## config.mk

```make
export PLATFORM = asap7
export DESIGN_NAME = blitz_scoreboard_flat
export DESIGN_NICKNAME = d
export VERILOG_FILES = /design/src/rtl/blitz_scoreboard_if.sv /design/src/rtl/blitz_scoreboard.sv /design/src/flat_wrapper.sv
export SDC_FILE = /design/constraint.sdc
export NUM_CORES = 1
export LEC_CHECK = 0
export BUFFER_PORTS_ARGS = -buffer_cell BUFx2_ASAP7_75t_R
export CAP_MARGIN = 20
export CORE_ASPECT_RATIO = 1.25
export CORE_MARGIN = 1.5
export CORE_UTILIZATION = 60
export CORNER = BC
export DETAILED_ROUTE_END_ITERATION = 7
export HOLD_SLACK_MARGIN = 2.0
export PLACE_DENSITY = 0.87
export SETUP_SLACK_MARGIN = 15.0
export SLEW_MARGIN = 5
export SYNTH_ARGS = -nofsm -noshare
export SYNTH_HDL_FRONTEND = slang
export SYNTH_SLANG_ARGS = --single-unit
```

## constraint.sdc

```tcl
# times in ps, capacitances in fF
create_clock -name clk -period 370 [get_ports clk]
set_input_delay 18.5 -clock clk [delete_from_list [all_inputs] [get_ports clk]]
set_output_delay 18.5 -clock clk [all_outputs]
set_load 3 [all_outputs]
```

## src/rtl/blitz_scoreboard_if.sv

```systemverilog
// Handshake and display bundle between the binary-blitz round timer/target stage,
// the scoreboard and the board I/O.
interface blitz_scoreboard_if;
    logic       start;
    logic       round_end;
    logic [3:0] target;
    logic [3:0] answer;
    logic       round_enable;
    logic       result_valid;
    logic       result_correct;
    logic [7:0] score_tens_seg;
    logic [7:0] score_ones_seg;
    logic [3:0] lives_led;
    logic       game_over;
    logic       game_won;

    modport master (
        output start, round_end, target, answer,
        input  round_enable, result_valid, result_correct,
        input  score_tens_seg, score_ones_seg, lives_led, game_over, game_won
    );

    modport slave (
        input  start, round_end, target, answer,
        output round_enable, result_valid, result_correct,
        output score_tens_seg, score_ones_seg, lives_led, game_over, game_won
    );
endinterface

```

## src/rtl/blitz_scoreboard.sv

```systemverilog
// Binary-blitz scoreboard: judges each round, keeps BCD score, streak and lives,
// sequences IDLE/PLAY/SHOW/OVER and drives the score digits and lives bar.
module blitz_scoreboard #(
    parameter int unsigned MAX_LIVES    = 3,
    parameter int unsigned SHOW_CYCLES  = 5000000,
    parameter int unsigned TARGET_SCORE = 20,
    parameter int unsigned STREAK_BONUS = 3
) (
    input logic               clk,
    input logic               rst,
    blitz_scoreboard_if.slave bus
);

    localparam int unsigned CNT_W   = (SHOW_CYCLES > 1) ? $clog2(SHOW_CYCLES) : 1;
    localparam int unsigned LIVES_W = 3;

    typedef enum logic [1:0] {IDLE, PLAY, SHOW, OVER} state_t;

    state_t             state_q, state_d;
    logic [3:0]         tens_q, tens_d, ones_q, ones_d;
    logic [3:0]         streak_q, streak_d;
    logic [LIVES_W-1:0] lives_q, lives_d;
    logic [CNT_W-1:0]   cnt_q, cnt_d;
    logic               correct_q, correct_d;
    logic               won_q, won_d;
    logic               valid_d;
    logic [4:0]         sum;
    logic [6:0]         score_bin;

    function automatic logic [7:0] seg7(input logic [3:0] d);
        case (d)
            4'd0:    return 8'hC0;
            4'd1:    return 8'hF9;
            4'd2:    return 8'hA4;
            4'd3:    return 8'hB0;
            4'd4:    return 8'h99;
            4'd5:    return 8'h92;
            4'd6:    return 8'h82;
            4'd7:    return 8'hF8;
            4'd8:    return 8'h80;
            4'd9:    return 8'h90;
            default: return 8'hFF;
        endcase
    endfunction

    function automatic logic [3:0] therm(input logic [LIVES_W-1:0] n);
        logic [7:0] t;
        t = (8'd1 << n) - 8'd1;
        return t[3:0];
    endfunction

    assign score_bin          = 7'(tens_q) * 7'd10 + 7'(ones_q);
    assign bus.result_correct = correct_q;
    assign bus.game_won       = won_q;

    // Next-state, scoring and round-judgement logic
    always_comb begin
        state_d   = state_q;
        tens_d    = tens_q;
        ones_d    = ones_q;
        streak_d  = streak_q;
        lives_d   = lives_q;
        cnt_d     = cnt_q;
        correct_d = correct_q;
        won_d     = won_q;
        valid_d   = 1'b0;
        sum       = 5'd0;
        case (state_q)
            IDLE, OVER: begin
                if (bus.start) begin
                    state_d  = PLAY;
                    tens_d   = 4'd0;
                    ones_d   = 4'd0;
                    lives_d  = LIVES_W'(MAX_LIVES);
                    streak_d = 4'd0;
                    won_d    = 1'b0;
                    cnt_d    = '0;
                end
            end
            PLAY: begin
                if (bus.round_end) begin
                    state_d = SHOW;
                    cnt_d   = '0;
                    valid_d = 1'b1;
                    if (bus.answer == bus.target) begin
                        correct_d = 1'b1;
                        sum = 5'(ones_q) + ((32'(streak_q) >= STREAK_BONUS) ? 5'd2 : 5'd1);
                        if (sum >= 5'd10) begin
                            // carry out of the tens digit saturates the score at 99
                            if (tens_q == 4'd9) begin
                                ones_d = 4'd9;
                            end else begin
                                tens_d = tens_q + 4'd1;
                                ones_d = 4'(sum - 5'd10);
                            end
                        end else begin
                            ones_d = sum[3:0];
                        end
                        streak_d = (streak_q == 4'd15) ? 4'd15 : streak_q + 4'd1;
                    end else begin
                        correct_d = 1'b0;
                        lives_d   = (lives_q == '0) ? '0 : lives_q - LIVES_W'(1);
                        streak_d  = 4'd0;
                    end
                end
            end
            SHOW: begin
                if (cnt_q == CNT_W'(SHOW_CYCLES - 1)) begin
                    if (lives_q == '0) begin
                        state_d = OVER;
                        won_d   = 1'b0;
                    end else if (score_bin >= 7'(TARGET_SCORE)) begin
                        state_d = OVER;
                        won_d   = 1'b1;
                    end else begin
                        state_d = PLAY;
                    end
                end else begin
                    cnt_d = cnt_q + CNT_W'(1);
                end
            end
            default: state_d = IDLE;
        endcase
    end

    // State and registered outputs; display is decoded from next-state score
    always_ff @(posedge clk) begin
        if (rst) begin
            state_q            <= IDLE;
            tens_q             <= 4'd0;
            ones_q             <= 4'd0;
            streak_q           <= 4'd0;
            lives_q            <= LIVES_W'(MAX_LIVES);
            cnt_q              <= '0;
            correct_q          <= 1'b0;
            won_q              <= 1'b0;
            bus.round_enable   <= 1'b0;
            bus.result_valid   <= 1'b0;
            bus.game_over      <= 1'b0;
            bus.score_tens_seg <= 8'hC0;
            bus.score_ones_seg <= 8'hC0;
            bus.lives_led      <= therm(LIVES_W'(MAX_LIVES));
        end else begin
            state_q            <= state_d;
            tens_q             <= tens_d;
            ones_q             <= ones_d;
            streak_q           <= streak_d;
            lives_q            <= lives_d;
            cnt_q              <= cnt_d;
            correct_q          <= correct_d;
            won_q              <= won_d;
            bus.round_enable   <= (state_d == PLAY);
            bus.result_valid   <= valid_d;
            bus.game_over      <= (state_d == OVER);
            bus.score_tens_seg <= seg7(tens_d);
            bus.score_ones_seg <= seg7(ones_d);
            bus.lives_led      <= therm(lives_d);
        end
    end

endmodule

```

## src/flat_wrapper.sv

```systemverilog
// flat-port wrapper written by rule: the top's interface ports become plain ports
module blitz_scoreboard_flat 
#(
    parameter int unsigned MAX_LIVES    = 3,
    parameter int unsigned SHOW_CYCLES  = 5000000,
    parameter int unsigned TARGET_SCORE = 20,
    parameter int unsigned STREAK_BONUS = 3
)
  (clk, rst, bus_start, bus_round_end, bus_target, bus_answer, bus_round_enable, bus_result_valid, bus_result_correct, bus_score_tens_seg, bus_score_ones_seg, bus_lives_led, bus_game_over, bus_game_won);
  blitz_scoreboard_if bus_i ();
  input logic clk;
  input logic rst;
  input wire logic [$bits(bus_i.start)-1:0] bus_start;
  input wire logic [$bits(bus_i.round_end)-1:0] bus_round_end;
  input wire logic [$bits(bus_i.target)-1:0] bus_target;
  input wire logic [$bits(bus_i.answer)-1:0] bus_answer;
  output wire logic [$bits(bus_i.round_enable)-1:0] bus_round_enable;
  output wire logic [$bits(bus_i.result_valid)-1:0] bus_result_valid;
  output wire logic [$bits(bus_i.result_correct)-1:0] bus_result_correct;
  output wire logic [$bits(bus_i.score_tens_seg)-1:0] bus_score_tens_seg;
  output wire logic [$bits(bus_i.score_ones_seg)-1:0] bus_score_ones_seg;
  output wire logic [$bits(bus_i.lives_led)-1:0] bus_lives_led;
  output wire logic [$bits(bus_i.game_over)-1:0] bus_game_over;
  output wire logic [$bits(bus_i.game_won)-1:0] bus_game_won;
  assign bus_i.start = bus_start;
  assign bus_i.round_end = bus_round_end;
  assign bus_i.target = bus_target;
  assign bus_i.answer = bus_answer;
  assign bus_round_enable = bus_i.round_enable;
  assign bus_result_valid = bus_i.result_valid;
  assign bus_result_correct = bus_i.result_correct;
  assign bus_score_tens_seg = bus_i.score_tens_seg;
  assign bus_score_ones_seg = bus_i.score_ones_seg;
  assign bus_lives_led = bus_i.lives_led;
  assign bus_game_over = bus_i.game_over;
  assign bus_game_won = bus_i.game_won;
  blitz_scoreboard #(.MAX_LIVES(MAX_LIVES), .SHOW_CYCLES(SHOW_CYCLES), .TARGET_SCORE(TARGET_SCORE), .STREAK_BONUS(STREAK_BONUS)) u_core (.clk(clk), .rst(rst), .bus(bus_i));
endmodule
```

==> After elaboration in Yosys (flattened, before gate mapping) <==
Memories as Yosys holds them, arrays and structs flattened. A register that Yosys moved wholly into a read port is not among the register bits.
Index checks and enable logic that the tools add are counted.
{ "totals": {"input_bits": 12, "mem_bits_rw": 0, "out_inout_bits": 25, "latchBits": 0, "ff_bits": 65, "word_cells": 94, "romBits": 224, "n_memories": 2} }
{ "classes": {"addsub": 8, "div_mod_pow": 0, "eq_ne": 14, "n_reduce_logical": 10, "shift": 1, "order_cmp": 3, "bitwise_logic": 1, "mul": 1, "mux": 40} }
{ "memory_table": {"columns": ["name", "depth", "word_bits", "rd", "rd_clocked_by_memory_dff", "write_ports", "line", "rtl"], "rows": [
  ["(name not given)", 16, 7, 1, 1, 0, "blitz_scoreboard.sv:31", "case (d)"],
  ["(name not given)", 16, 7, 1, 1, 0, "blitz_scoreboard.sv:31", null]
]} }
{ "ops": {"columns": ["operator", "count"], "rows": [
  ["$mux 23", 3],
  ["$pmux 23 s3", 1],
  ["$mux 4", 14],
  ["$pmux 4 s2", 3],
  ["$add 23x1->23 const B", 1],
  ["$eq 23x23->1 const B", 1],
  ["$mux 2", 6],
  ["$mux 3", 4],
  ["$add 4x1->4 const B", 2],
  ["$eq 4x4->1 const B", 2],
  ["$add 7x4->7", 1],
  ["$ge 7x5->1 const B", 1],
  ["$eq 2x2->1 const B", 3],
  ["$mul 4x3->6 const B", 1],
  ["$mux 1", 6],
  ["$ne 2x2->1 const B", 3],
  ["$pmux 2 s3", 1],
  ["$pmux 3 s2", 1],
  ["$reduce_and 3->1", 2],
  ["$add 4x2->5", 1],
  ["$ge 5x4->1 const B", 1],
  ["$eq 2x1->1 const B", 2],
  ["$eq 4x4->1", 1],
  ["$ge 4x2->1 const B", 1],
  ["other kinds (14)", 16]
]} }

==> Logic depth before layout (Yosys ltp) <==
Gate-level depths: netlist of run 1.
{ "logic_depth": {"depth_word": 9, "ltp_mapped": 11, "depth_no_buf": 10} }

==> Worst setup path before layout of run 1 <==
No wires, ideal clock.
{ "synth_path": {"path_kind": "reg2reg", "from": "reg u_core.tens_q[0]", "to": "reg u_core.bus.round_enable (netlist name)", "arrival_time_ps": 278.7, "t_required_ps": 354.7, "path_stages_with_launch": 12, "path_buffers": 1, "synth_period_minus_slack_ps": 294.0, "path_slack_ps": 76.0, "setup_time_ps": 15.3, "cell_sequence": "DFFHQNx1 > BUFx2 > OR2x2 > FAx1 > INVx1 > FAx1 > OR3x1 > AO32x1 > OR4x1 > NAND2x1 > AND3x1 > AND3x1"} }
{ "synth_between": {"elab_chain_cells": 8} }
{ "synth_lines": {"columns": ["element", "line", "rtl"], "rows": [
  ["start: declaration", "blitz_scoreboard.sv:20", "logic [3:0] tens_q, tens_d, ones_q, ones_d;"],
  ["start signal: assignment", "blitz_scoreboard.sv:145", "tens_q <= tens_d;"],
  ["$mul 4x3->6", "blitz_scoreboard.sv:52", "assign score_bin = 7'(tens_q) * 7'd10 + 7'(ones_q);"],
  ["$add 7x4->7", "blitz_scoreboard.sv:52", null],
  ["$ge 7x5->1", "blitz_scoreboard.sv:112", "end else if (score_bin >= 7'(TARGET_SCORE)) begin"],
  ["$mux 2", "blitz_scoreboard.sv:112", null],
  ["$mux 2", "blitz_scoreboard.sv:109", "if (lives_q == '0) begin"],
  ["$mux 2", "blitz_scoreboard.sv:108", "if (cnt_q == CNT_W'(SHOW_CYCLES - 1)) begin"],
  ["$pmux 2 s3", "blitz_scoreboard.sv:68", "case (state_q)"],
  ["$eq 2x1->1", "blitz_scoreboard.sv:152", "bus.round_enable <= (state_d == PLAY);"]
]} }
No other way between the ends.
A chain may end at the register's enable or synchronous reset.

==> Worst setup path in the final report of run 1 <==
{ "layout_path": {"from": "reg u_core.ones_q[1]", "to": "reg u_core.bus.round_enable (netlist name)"} }
{ "layout_between": {"elab_chain_cells": 7} }
{ "layout_lines": {"columns": ["element", "line", "rtl"], "rows": [
  ["start: declaration", "blitz_scoreboard.sv:20", null],
  ["start signal: assignment", "blitz_scoreboard.sv:146", "ones_q <= ones_d;"],
  ["$add 7x4->7", "blitz_scoreboard.sv:52", null],
  ["$ge 7x5->1", "blitz_scoreboard.sv:112", null],
  ["$mux 2", "blitz_scoreboard.sv:112", null],
  ["$mux 2", "blitz_scoreboard.sv:109", null],
  ["$mux 2", "blitz_scoreboard.sv:108", null],
  ["$pmux 2 s3", "blitz_scoreboard.sv:68", null],
  ["$eq 2x1->1", "blitz_scoreboard.sv:152", null]
]} }
No other way between the ends.

==> run summary, run 1 <==
The clock-pin slew of the registers on the worst-case setup and hold paths is 24 ps, and the routability congestion estimate is 0.595. At the end of the flow the core is filled with cells to 65.7%. After legalization and detailed placement, the total HPWL measured 734 µm.

CTS placed an instance of BUFx2_ASAP7_75t_R at the clock tree root. Number of gates given a new drive strength after cts: 0. The tools report the number of antenna-violating nets in the routed design as 0. The run gives 0.137 mW as the net switching component of the power. Internal power: 0.357 mW. The run gives 0 as the number of antenna repair diodes. The logs give 7.67% for the overall fraction of global-route tracks in use and 487 for the layout net count. The final-report setup violation count is 0. The worst hold path belongs to the class input pin to flop.

The logs give 3967 for the number of vias in the routed layout and 31.8 µm² for the area of combinational cells with multiple inputs. TritonCTS built the clock tree. Proportion of power drawn by flip-flops and latches: 53.0%.

The minimum clock period is 307 ps. The worst setup path is launched from a flop. The achievable frequency was 3260 MHz; the number of warning messages in the yosys log was 1. The port buffer count came out at 34. Counting tap cells, the placed design contains a total of 539 instances.

The fraction of power spent switching nets came out at 27.7%. For this design the top-level I/O count stands at 37. Setup repair after global routing left no endpoint under its margin. The starting density of the core is 61.1%, and the worst path setup slack after routing is 63.4 ps. Summing all flip-flop and latch instances after layout gives 18.1 µm².

Before antenna repair, the detailed router went through 4 iterations. The tools report the worst max-slew margin expressed relative to the limit as 60.3%. The total grt overflow was 0. The via count of the first global-routing pass is 3692. The worst path arrival time was 345 ps.

For the initial detailed-routing violation count, the log shows 100. The tools report the required time at the endpoint of the critical path as 408 ps. Of all nets on the critical path, the largest fanout is 7.

After detailed routing, the average wire length per cell comes to 1.74 µm. For this design, the sink count on the clock tree is 62. The flip-flop and latch count after synthesis works out to 62. The clock tree synthesis step divided the H-tree into 3 levels.

The run gives 0 as the setup fix buffers added after clock tree synthesis. In this run, the combinational gates consume 12.9% of the power. The logs give 10.8 ps for the final hold slack and 967 µm for the final wirelength.

Before CTS, the worst setup slack after placement is 64.1 ps. Number of buffers created by CTS: 9. The setup TNS was 0 ps; the cell count after synthesis was 452.

For the number of design rule violations left after detail routing, the log shows 0. The clock network burns 34.1% of the power. The synthesis-to-finish area growth came out at 7.52%. Using the TritonRoute via totals, the vias-per-cell ratio works out to 7.13. The setup path with the least slack is of type flop to flop. For the worst-skew pair, the clock arrives at the later sink with an insertion delay of 46 ps. The transition time at the pin with the least slew margin is 127 ps.

Cts-stage hold buffer count: 1. In this run the power density over the cells is 8370 nW/µm². IR analysis of the VDD net gives a maximum drop of 2490 µV.

The floorplan has 39 rows. The logs give 32.9% for the portion of the post-synthesis area used by sequential elements and 158 µm² for the floorplan die area. For the setup clock skew after layout, the log shows 4.41 ps. For this run, asynchronously set or reset flops after synthesis account for 0%. The ratio of final minimum period to clock period was 82.9%; the width of the chip was 11.6 µm. The synthesized netlist contains 41 unique library cells.

The tools report the core footprint as 89.8 µm². The most frequently used flop master after synthesis was DFFHQNx1_ASAP7_75t_R. Entering global routing, the biggest net connects 23 pins.

The tool flagged a number of max-cap violations equal to 0. The total count of hold-check failures in the final report came out at 0. The number of buffers on the longest clock path is 2. STA classifies the critical path endpoint as a flop.

Each instance of the synthesized netlist takes up on average 0.121 µm². The height of the chip is 13.7 µm. The count of pins over their slew limit is 0.

The run finished with clean final reports. The first global-routing pass estimated 1.65 mm of wire. Counting the fill cells in the layout gives 478.

The synthesized netlist occupies a cell area of 54.9 µm². The analysis attributes to cell leakage a power of 38.8 nW. The fraction of layout instances using a drive strength above 1 is 31.0%, and the count of non-filler cells in the finished layout is 556.
==> logic make-up after synthesis <==
| logic type | count (synthesis) | synth area share [%] |
|---|---|---|
| buffers and inverters | 86 | 8.98 |
| DFF | 62 | 32.9 |
| and+or+nand+nor | 188 | 32.3 |
| other | 1 | 0.0797 |
| adders and majority gates | 3 | 0.983 |
| xor gates and xnor gates | 18 | 5.26 |
| AOI/OAI and AO/OA | 94 | 19.4 |
==> worst max-delay path, stage by stage, from the launching register on <==
cell	delay (ps)
DFFHQNx1_ASAP7_75t_R	56
OR2x2_ASAP7_75t_R	27
FAx1_ASAP7_75t_R	16
INVx1_ASAP7_75t_R	15
FAx1_ASAP7_75t_R	50
OR3x1_ASAP7_75t_R	25
AO32x1_ASAP7_75t_R	23
OR4x1_ASAP7_75t_R	30
NAND2x1_ASAP7_75t_R	11
AND3x1_ASAP7_75t_R	27
AND3x1_ASAP7_75t_R	20
==> routing by layer <==
metal / vias to the layer above / routed length [µm] / track usage (%)
M1: 1598 / - / -
M2: 2079 / 315 / 15.0
M3: 245 / 537 / 17.0
M4: 45 / 71 / 1.98
M5: 0 / 42 / 3.05
M6: 0 / 0 / 0
M7: - / 0 / 0
==> sequential cells by signal, indices dropped and copies added, names as in the netlist, 2 cells and up <==
name and count:
u_core.bus.score_ones_seg 7, u_core.cnt_q 23, u_core.tens_q 4, u_core.streak_q 4
u_core.bus.lives_led 3, u_core.state_q 2, u_core.ones_q 4, u_core.bus.score_tens_seg 7
u_core.lives_q 3
==> Yosys cell counts, types with 2 or more instances <==
| master | instances | area share [%] |
|---|---|---|
| OR4x2_ASAP7_75t_R | 2 | 0.43 |
| AND4x1_ASAP7_75t_R | 7 | 1.3 |
| AND3x1_ASAP7_75t_R | 25 | 4.0 |
| OR5x1_ASAP7_75t_R | 9 | 1.9 |
| AND2x2_ASAP7_75t_R | 33 | 5.3 |
| OR4x1_ASAP7_75t_R | 22 | 4.1 |
| OR3x1_ASAP7_75t_R | 20 | 3.2 |
| XOR2x2_ASAP7_75t_R | 8 | 2.3 |
| AO32x1_ASAP7_75t_R | 6 | 1.3 |
| AO221x1_ASAP7_75t_R | 5 | 1.3 |
| AOI21x1_ASAP7_75t_R | 17 | 3.6 |
| AOI211x1_ASAP7_75t_R | 3 | 0.96 |
| NOR2x1_ASAP7_75t_R | 15 | 2.4 |
| BUFx3_ASAP7_75t_R | 3 | 0.48 |
| DFFHQNx1_ASAP7_75t_R | 62 | 33 |
| OA211x2_ASAP7_75t_R | 8 | 1.7 |
| XNOR2x2_ASAP7_75t_R | 10 | 2.9 |
| OR3x4_ASAP7_75t_R | 4 | 0.96 |
| OA21x2_ASAP7_75t_R | 12 | 2.2 |
| BUFx6f_ASAP7_75t_R | 4 | 1.1 |
| OR2x2_ASAP7_75t_R | 11 | 1.8 |
| INVx1_ASAP7_75t_R | 57 | 4.5 |
| BUFx2_ASAP7_75t_R | 21 | 2.8 |
| OAI21x1_ASAP7_75t_R | 10 | 2.1 |
| AO21x1_ASAP7_75t_R | 27 | 4.3 |
| NAND2x1_ASAP7_75t_R | 32 | 5.1 |
| FAx1_ASAP7_75t_R | 2 | 0.74 |
| AND5x1_ASAP7_75t_R | 4 | 0.85 |
==> final timing paths <==
| path | start | to | slack (ps) | cells past startpoint |
|---|---|---|---|---|
| max | u_core.ones_q[1] | u_core.bus.round_enable | 63 | 10 |
| max reg2reg | u_core.ones_q[1] | u_core.bus.round_enable | 63 | 10 |
| min reg2reg | u_core.streak_q[3] | u_core.streak_q[3] | 43 | 1 |
| min | rst | u_core.bus.score_tens_seg[0] | 11 | 3 |
==> power groups by stage <==
stage               Clock, mW  Combinational [mW]  Sequential [mW]
floorplan                   0              0.0603            0.269
global placement            0              0.0622            0.272
detailed placement          0              0.0631            0.272
CTS                     0.170              0.0636            0.262
global route            0.179              0.0667            0.262
finish                  0.168              0.0636            0.262
==> layout by cell type, fill, tap and decap left out, drive strengths merged, types with 5 or more instances in the layout <==
cell,synthesis,routed
NAND2,32,32
OR3,24,24
AND2,33,33
AO32,6,6
OR4,24,24
BUF,28,51
OA211,8,8
AND3,26,26
OR2,12,12
OAI21,10,10
AO21,27,27
AO221,5,5
OA21,12,12
XNOR2,10,10
AOI21,17,17
NOR2,15,15
INV,58,60
OR5,9,9
DFFHQN,62,62
XOR2,8,8
AND4,7,7
==> cell type report <==
cell class / count / share of cell area [%]
clock buffer: 14 / 2.22
clock inverter: 2 / 0.247
inverter: 58 / 4.32
multi-input combinational: 303 / 53.9
sequential: 62 / 30.6
tap: 78 / 3.85
tie: 2 / 0.148
timing repair buffer: 37 / 4.62
==> per-stage QoR <==
step                power (mW)  cell area [µm²]
CTS                      0.495             59.0
floorplan                0.330             54.9
detailed placement       0.335             57.5
global route             0.508             59.0
finish                   0.494             59.0
global placement         0.334             57.5
(Power assumes the default switching activity.)
==> run 2: changes to the inputs <==
==> constraint.sdc (replaced) <==
# times in ps, capacitances in fF
create_clock -name clk -period 300 [get_ports clk]
set_input_delay 15 -clock clk [delete_from_list [all_inputs] [get_ports clk]]
set_output_delay 15 -clock clk [all_outputs]
set_load 3 [all_outputs]
==> run 2 against run 1 <==
Compared with the run above: wire length down 0.41%; clock power up 46%; count of clock-buffer cells in the layout unchanged; global-route usage down 0.17 points; critical path type unchanged; largest cell class unchanged.
==> run summary, run 2 (same netlist as run 1, synthesis figures left out) <==
Measured against its own limit, the worst slew margin works out to 68.4%. Total count of hold-check failures in the final report: 0. The run gives 338 ps as the required time at the endpoint of the critical path.

Derived from the worst setup path, the maximum achievable clock frequency is 3580 MHz. Worst min-delay path class: input pin to flop. The final layout contains 498 nets. The tools report the number of levels the H-tree was split into as 3. The first routing iteration left 141 violations. Measured along the y axis, the die boundary spans 13.7 µm.

The maximum resistive drop on vdd is 4540 µV, and the areal power density over the cells is 10800 nW/µm². Counting the buffers created by CTS gives 9. The run gives 550 as the total instance count after detailed placement. The number of sinks on the clock net is 62.

The floorplan step defined a die boundary enclosing 158 µm². The number of fill cells was 463; the largest fanout on the critical path was 4. The buffer type at the clock tree root is BUFx2_ASAP7_75t_R.

Leaving out fill and tap cells, the most frequent cells in the layout are DFFHQNx1_ASAP7_75t_R, INVx1_ASAP7_75t_R, BUFx2_ASAP7_75t_R, AND2x2_ASAP7_75t_R, NAND2x1_ASAP7_75t_R. The via count of the first global-routing pass was 3765. The run gives 0 as the number of antenna-violating nets in the routed design. Minimum clock period: 279 ps. Data on the critical path arrives at its endpoint at 317 ps. Fraction of power consumed by the clock network: 37.6%. Summing internal, switching and leakage power gives 0.652 mW. The logs give 46 ps for the worst-skew pair later-pin latency and 2 for the number of buffers on the longest clock path. The net switching component of the power is 0.169 mW, and the port buffer count is 34.

The run gives 0 as the count of pins over their slew limit. The critical path is of the flop to flop type. The share of total power dissipated in sequential elements is 49.2%. Net switching is 25.9% of the power. The repair_antennas step left the layout with diodes totalling 0.

37 I/O pins were placed. The floorplan has 39 rows. For the final database, setup skew stands at 3.74 ps.

The region available for standard cell placement spans 89.8 µm². Setup violations remaining at the end of the flow were counted as 0. The run gives 21 ps as the register-to-register setup slack.

Wire length per cell after detailed routing: 1.70 µm. The initial utilization of the core area, before any placement, comes to 61.1%. After clock tree synthesis, the clock-pin slew on the worst setup and hold paths is 25 ps. For this run, the total global-route usage over all layers was measured as 7.50%. The worst-path cell with the longest stage delay was FAx1_ASAP7_75t_R. The transition time at the pin with the least slew margin came out at 101 ps. The internal power is 0.483 mW, and the synthesis-to-finish area growth is 9.96%. Traced cell by cell, the critical path runs through OR2x2 > FAx1 > INVx1 > FAx1 > OR3x1 > AO32x1 > OR4x1 > NAND2x1 > AND3x2 > AND3x1. The flow ran to the end, and the final reports show no timing, DRC or antenna violations. The number of vias in the routed layout was 3963. TritonCTS built the clock tree. Cells with a size suffix above 1 make up 32.8% of the layout. The worst setup path is launched from a flop. For the count of non-filler cells in the finished layout, the log shows 566. Flip-flop count of the largest register, all copies and words added: 23.

In the final layout, the registers with the most flip-flops are u_core.cnt_q: 23 flops, u_core.bus.score_ones_seg: 7 flops, u_core.bus.score_tens_seg: 7 flops. The first detailed-routing pass took 4 iterations. Number of maximum-capacitance constraint violations: 0. For this design the static power due to leakage is 40.7 nW. Entering global routing, the biggest net connects 22 pins. Setup repair after global routing could not meet its margin everywhere.

The largest register by flop count is u_core.cnt_q. The first global-routing pass estimated 1.61 mm of wire. The post-detailed-placement half-perimeter wirelength was 742 µm; the peak per-stage delay on the critical path was 46 ps. The width of the chip works out to 11.6 µm. The final wirelength was 963 µm. The most common cell type on the critical path was FAx1_ASAP7_75t_R.

Setup TNS: 0 ps. Routability-driven placement finished with a final weighted congestion of 0.583. STA classifies the critical path endpoint as a flop.

Leaving out fill and tap cells, the most frequent cell in the layout is DFFHQNx1_ASAP7_75t_R. The ratio of final minimum period to clock period works out to 93.0%. Using the TritonRoute via totals, the vias-per-cell ratio works out to 7.00. The total grt overflow is 0, and the number of design rule violations left after detail routing is 0. The combinational fraction of design power came out at 13.2%. Hold timing on the final database bottoms out at a slack of 9.29 ps.
run 2: routing by layer:
layer | up-vias | global-route usage, % | wire (µm)
M4 | 40 | 2.58 | 80
M6 | 0 | 0 | 0
M7 | - | 0 | 0
M2 | 2080 | 13.7 | 314
M3 | 224 | 17.1 | 529
M5 | 0 | 2.80 | 39
M1 | 1619 | - | -
run 2: critical path: cells and delay by family (launching register included):
family / cells / cell delay [ps]
compound gates: 1 / 23
flops: 1 / 42
fa+ha+maj: 2 / 61
buf+inv: 1 / 13
simple gates: 6 / 131
run 2: worst paths after layout:
check / from / to / cells past startpoint
max: u_core.ones_q[1] / u_core.bus.round_enable / 10
min: rst / u_core.bus.score_tens_seg[3] / 3
max reg2reg: u_core.ones_q[1] / u_core.bus.round_enable / 10
min reg2reg: u_core.cnt_q[8] / u_core.cnt_q[8] / 1
run 2: cell type report:
type / count / area [µm²] / share of cell area, %
Clock inverter: 1 / 0.0729 / 0.121
Clock buffer: 14 / 1.68 / 2.78
Inverter: 58 / 2.55 / 4.23
Tap cell: 78 / 2.27 / 3.77
Tie cell: 2 / 0.0875 / 0.145
Multi-Input combinational cell: 303 / 31.9 / 52.8
Timing Repair Buffer: 48 / 3.75 / 6.21
Sequential cell: 62 / 18.1 / 30.0
run 2: through the flow:
stage	setup slack (ps)	utilization, %	cell area, µm²
floorplan	16.1	-	55.0
global placement	24.8	65.1	58.5
global route	12.7	67.2	60.3
CTS	22.5	67.2	60.3
finish	20.9	67.2	60.3
detailed placement	20.3	65.1	58.5
run 2: power groups by stage:
stage,combinational (mW),sequential (mW),clock (mW)
after floorplan,0.0746,0.332,0
after global placement,0.0843,0.334,0
after detailed placement,0.0853,0.334,0
after CTS,0.0861,0.321,0.246
after global routing,0.0895,0.321,0.258
final,0.0861,0.321,0.245
run 2: timing repair:
item | in CTS | in global routing
endpoints found under the setup margin | 0 | 3
gates resized for setup | 0 | 1
hold buffers | 1 | 0
hold endpoints to repair | 11 | 0
setup buffers | 0 | 0
==> run 3: changes to the inputs <==
--- a/config.mk
+++ b/config.mk
@@ -8,9 +8,10 @@
 export BUFFER_PORTS_ARGS = -buffer_cell BUFx2_ASAP7_75t_R
 export CAP_MARGIN = 20
 export CORE_ASPECT_RATIO = 1.25
-export CORE_MARGIN = 1.5
+export CORE_MARGIN = 1
 export CORE_UTILIZATION = 60
 export CORNER = BC
+export CTS_CLUSTER_DIAMETER = 8
 export DETAILED_ROUTE_END_ITERATION = 7
 export HOLD_SLACK_MARGIN = 2.0
 export PLACE_DENSITY = 0.87
==> run 3 against run 2 <==
Compared with the run above: worst hold slack lost 1.9 ps; sequential share of layout area grew 0.080 points; first-iteration DRC count down 49%; clock skew increased by 0.41 ps; combinational power barely moved; worst setup slack worse by 1.8 ps; largest power group unchanged; register-to-register slack worse by 2 ps; sequential power barely moved; final cell count increased by 0.53%; largest cell class unchanged; die area fell by 15%.
==> run summary, run 3 (same netlist as run 1, synthesis figures left out) <==
The core footprint was 89.3 µm². The die is 12.7 µm tall. The register with the most flip-flops in the layout has 23 of them. For the via count of the first global-routing pass, the log shows 3917. Headroom to the max-slew limit came out at 68.5%.

Once the floorplan was initialized, standard cells occupied 61.5% of the core. The critical path is of the flop to flop type. No sink is reached through more buffers than the 2 on the longest clock path. Detailed placement finished with a half-perimeter wire length of 730 µm. The number of fill cells came out at 465. For the final database, setup skew stands at 4.15 ps. Summed over all nets, wire length on M4 after detailed routing comes to 81 µm. The worst path setup slack after routing came out at 19.1 ps.

The logs give 1.61 mm for the global-route wire length before repair and 62 for the number of sinks on the clock net. CTS built an H-tree with a depth of 3. The total count of hold-check failures in the final report was 0.

The routability congestion estimate is 0.610. The synthesis-to-finish area growth came out at 9.67%. The buffer type at the clock tree root was BUFx2_ASAP7_75t_R. The tools report the total grt overflow as 0. The worst-skew pair later-pin latency is 47 ps. 0 antenna diodes ended up in the layout. The initial detailed-routing violation count was 72; the port buffer count was 34. The minimum clock period was 281 ps.

Of the cells placed in the final design, the portion with a size suffix greater than 1 is 33.0%. Ranked by flip-flop count, first place goes to u_core.cnt_q. Across the run, the number of max-cap violations was 0. For this run, design rule violations remaining after detail routing come to 0. Once placement completed, the tool counted placed cells totaling 550. The clock-pin slew of the registers on the worst-case setup and hold paths was 22 ps; the area occupied by registers was 18.1 µm². The worst setup path is launched from a flop. For the worst path arrival time, the log shows 313 ps. TritonCTS built the clock tree. In the final layout, the registers with the most flip-flops are u_core.cnt_q: 23 flops, u_core.bus.score_ones_seg: 7 flops, u_core.bus.score_tens_seg: 7 flops. Dividing the detail-routed wire length by the instance count gives 1.68 µm.

The number of vias in the routed layout is 4085, and the top-level port count is 37. STA puts the critical path data required time at 332 ps. The number of buffers created by CTS was 9; the maximum resistive drop on vdd was 3120 µV. The final-report setup violation count is 0, and the post-placement setup slack is 18.3 ps.

The run finished with clean final reports. In the finished design, the share of the clock period the worst path needs comes to 93.6%. The number of antenna-violating nets in the routed design was 0; the count of non-filler cells in the finished layout was 569. The count of standard-cell rows came out at 39. Leaving out fill and tap cells, the most frequent cells in the layout are DFFHQNx1_ASAP7_75t_R, INVx1_ASAP7_75t_R, BUFx2_ASAP7_75t_R, AND2x2_ASAP7_75t_R, NAND2x1_ASAP7_75t_R. The run gives 0 as the count of pins over their slew limit. Setup repair after global routing could not meet its margin everywhere.

Timing would allow up to 3560 MHz. The overall fraction of global-route tracks in use was 9.06%. Of all nets on the critical path, the largest fanout is 11. Leaving out fill and tap cells, the most frequent cell in the layout is DFFHQNx1_ASAP7_75t_R.

The setup TNS was 0 ps; the areal power density over the cells was 9970 nW/µm². The M3 wire length was 528 µm; the final hold slack was 7.38 ps. The design draws 0.600 mW. Transition time at the pin with the least slew margin: 101 ps. For the layout net count, the log shows 501.

Entering global routing, the biggest net connects 23 pins. After detailed routing, the wire length on M2 is 301 µm. The worst setup path is captured at a flop. The run gives 957 µm as the final wirelength.

The min-delay analysis places its worst path in the category input pin to flop. The floorplan die area was 134 µm²; the static leakage was 40.7 nW. The length of the first detailed-routing pass in iterations is 4, and the via-per-instance ratio is 7.18.

Summing all multi-input logic gate instances after layout gives 31.9 µm². The width of the chip is 10.6 µm.
-- run 3: cell count changes in the layout (fill, tap and decap cells not counted), sizes merged --
cell | before | now
BUF | 62 | 63
INV | 59 | 61
-- run 3: area by class of cell --
cell class,instances,share of cell area [%]
multi-input combinational,303,53.1
sequential,62,30.0
timing repair buffer,51,6.56
inverter,58,4.24
tap,78,3.78
clock buffer,12,1.79
clock inverter,3,0.363
tie,2,0.145
-- run 3: through the flow --
step	utilization (%)	area, µm²
floorplan	-	55.0
global placement	65.5	58.5
detailed placement	65.5	58.5
CTS	67.0	59.8
global route	67.4	60.2
finish	67.4	60.2
-- run 3: routing by layer --
layer,GRT usage [%],vias to the layer above
M3,20.8,284
M6,0,0
M7,0,-
M2,16.4,2118
M5,4.09,2
M1,-,1625
M4,2.40,56
-- run 3: timing repair --
| item | 4_1_cts | 5_1_grt |
|---|---|---|
| endpoints found under the hold margin | 11 | 0 |
| gates resized for setup | 0 | 1 |
| endpoints found under the setup margin | 0 | 1 |
| setup buffers | 0 | 3 |
| hold buffers | 1 | 0 |
-- run 3: path summary, 6_finish.rpt --
| check | from | slack, ps | cells past startpoint | end |
|---|---|---|---|---|
| worst max-delay path | u_core.streak_q[2] | 19 | 7 | u_core.bus.score_tens_seg[3] |
| worst min-delay path | rst | 7 | 3 | u_core.bus.score_tens_seg[1] |
| worst max register to register | u_core.streak_q[2] | 19 | 7 | u_core.bus.score_tens_seg[3] |
| worst min register to register | u_core.cnt_q[8] | 43 | 1 | u_core.cnt_q[8] |
-- run 3: critical path, cell delays in order (launching register included) --
cell	delay (ps)
DFFHQNx1_ASAP7_75t_R	52
OA211x2_ASAP7_75t_R	48
AND2x2_ASAP7_75t_R	28
OR5x1_ASAP7_75t_R	33
AO32x1_ASAP7_75t_R	47
OR3x1_ASAP7_75t_R	33
OA21x2_ASAP7_75t_R	16
AOI21x1_ASAP7_75t_R	8
-- run 3: power by group --
group	internal (mW)	total (mW)	switching, mW
clock	0.0795	0.193	0.114
sequential	0.316	0.321	0.00460
combinational	0.0347	0.0858	0.0510
total	0.430	0.600	0.170
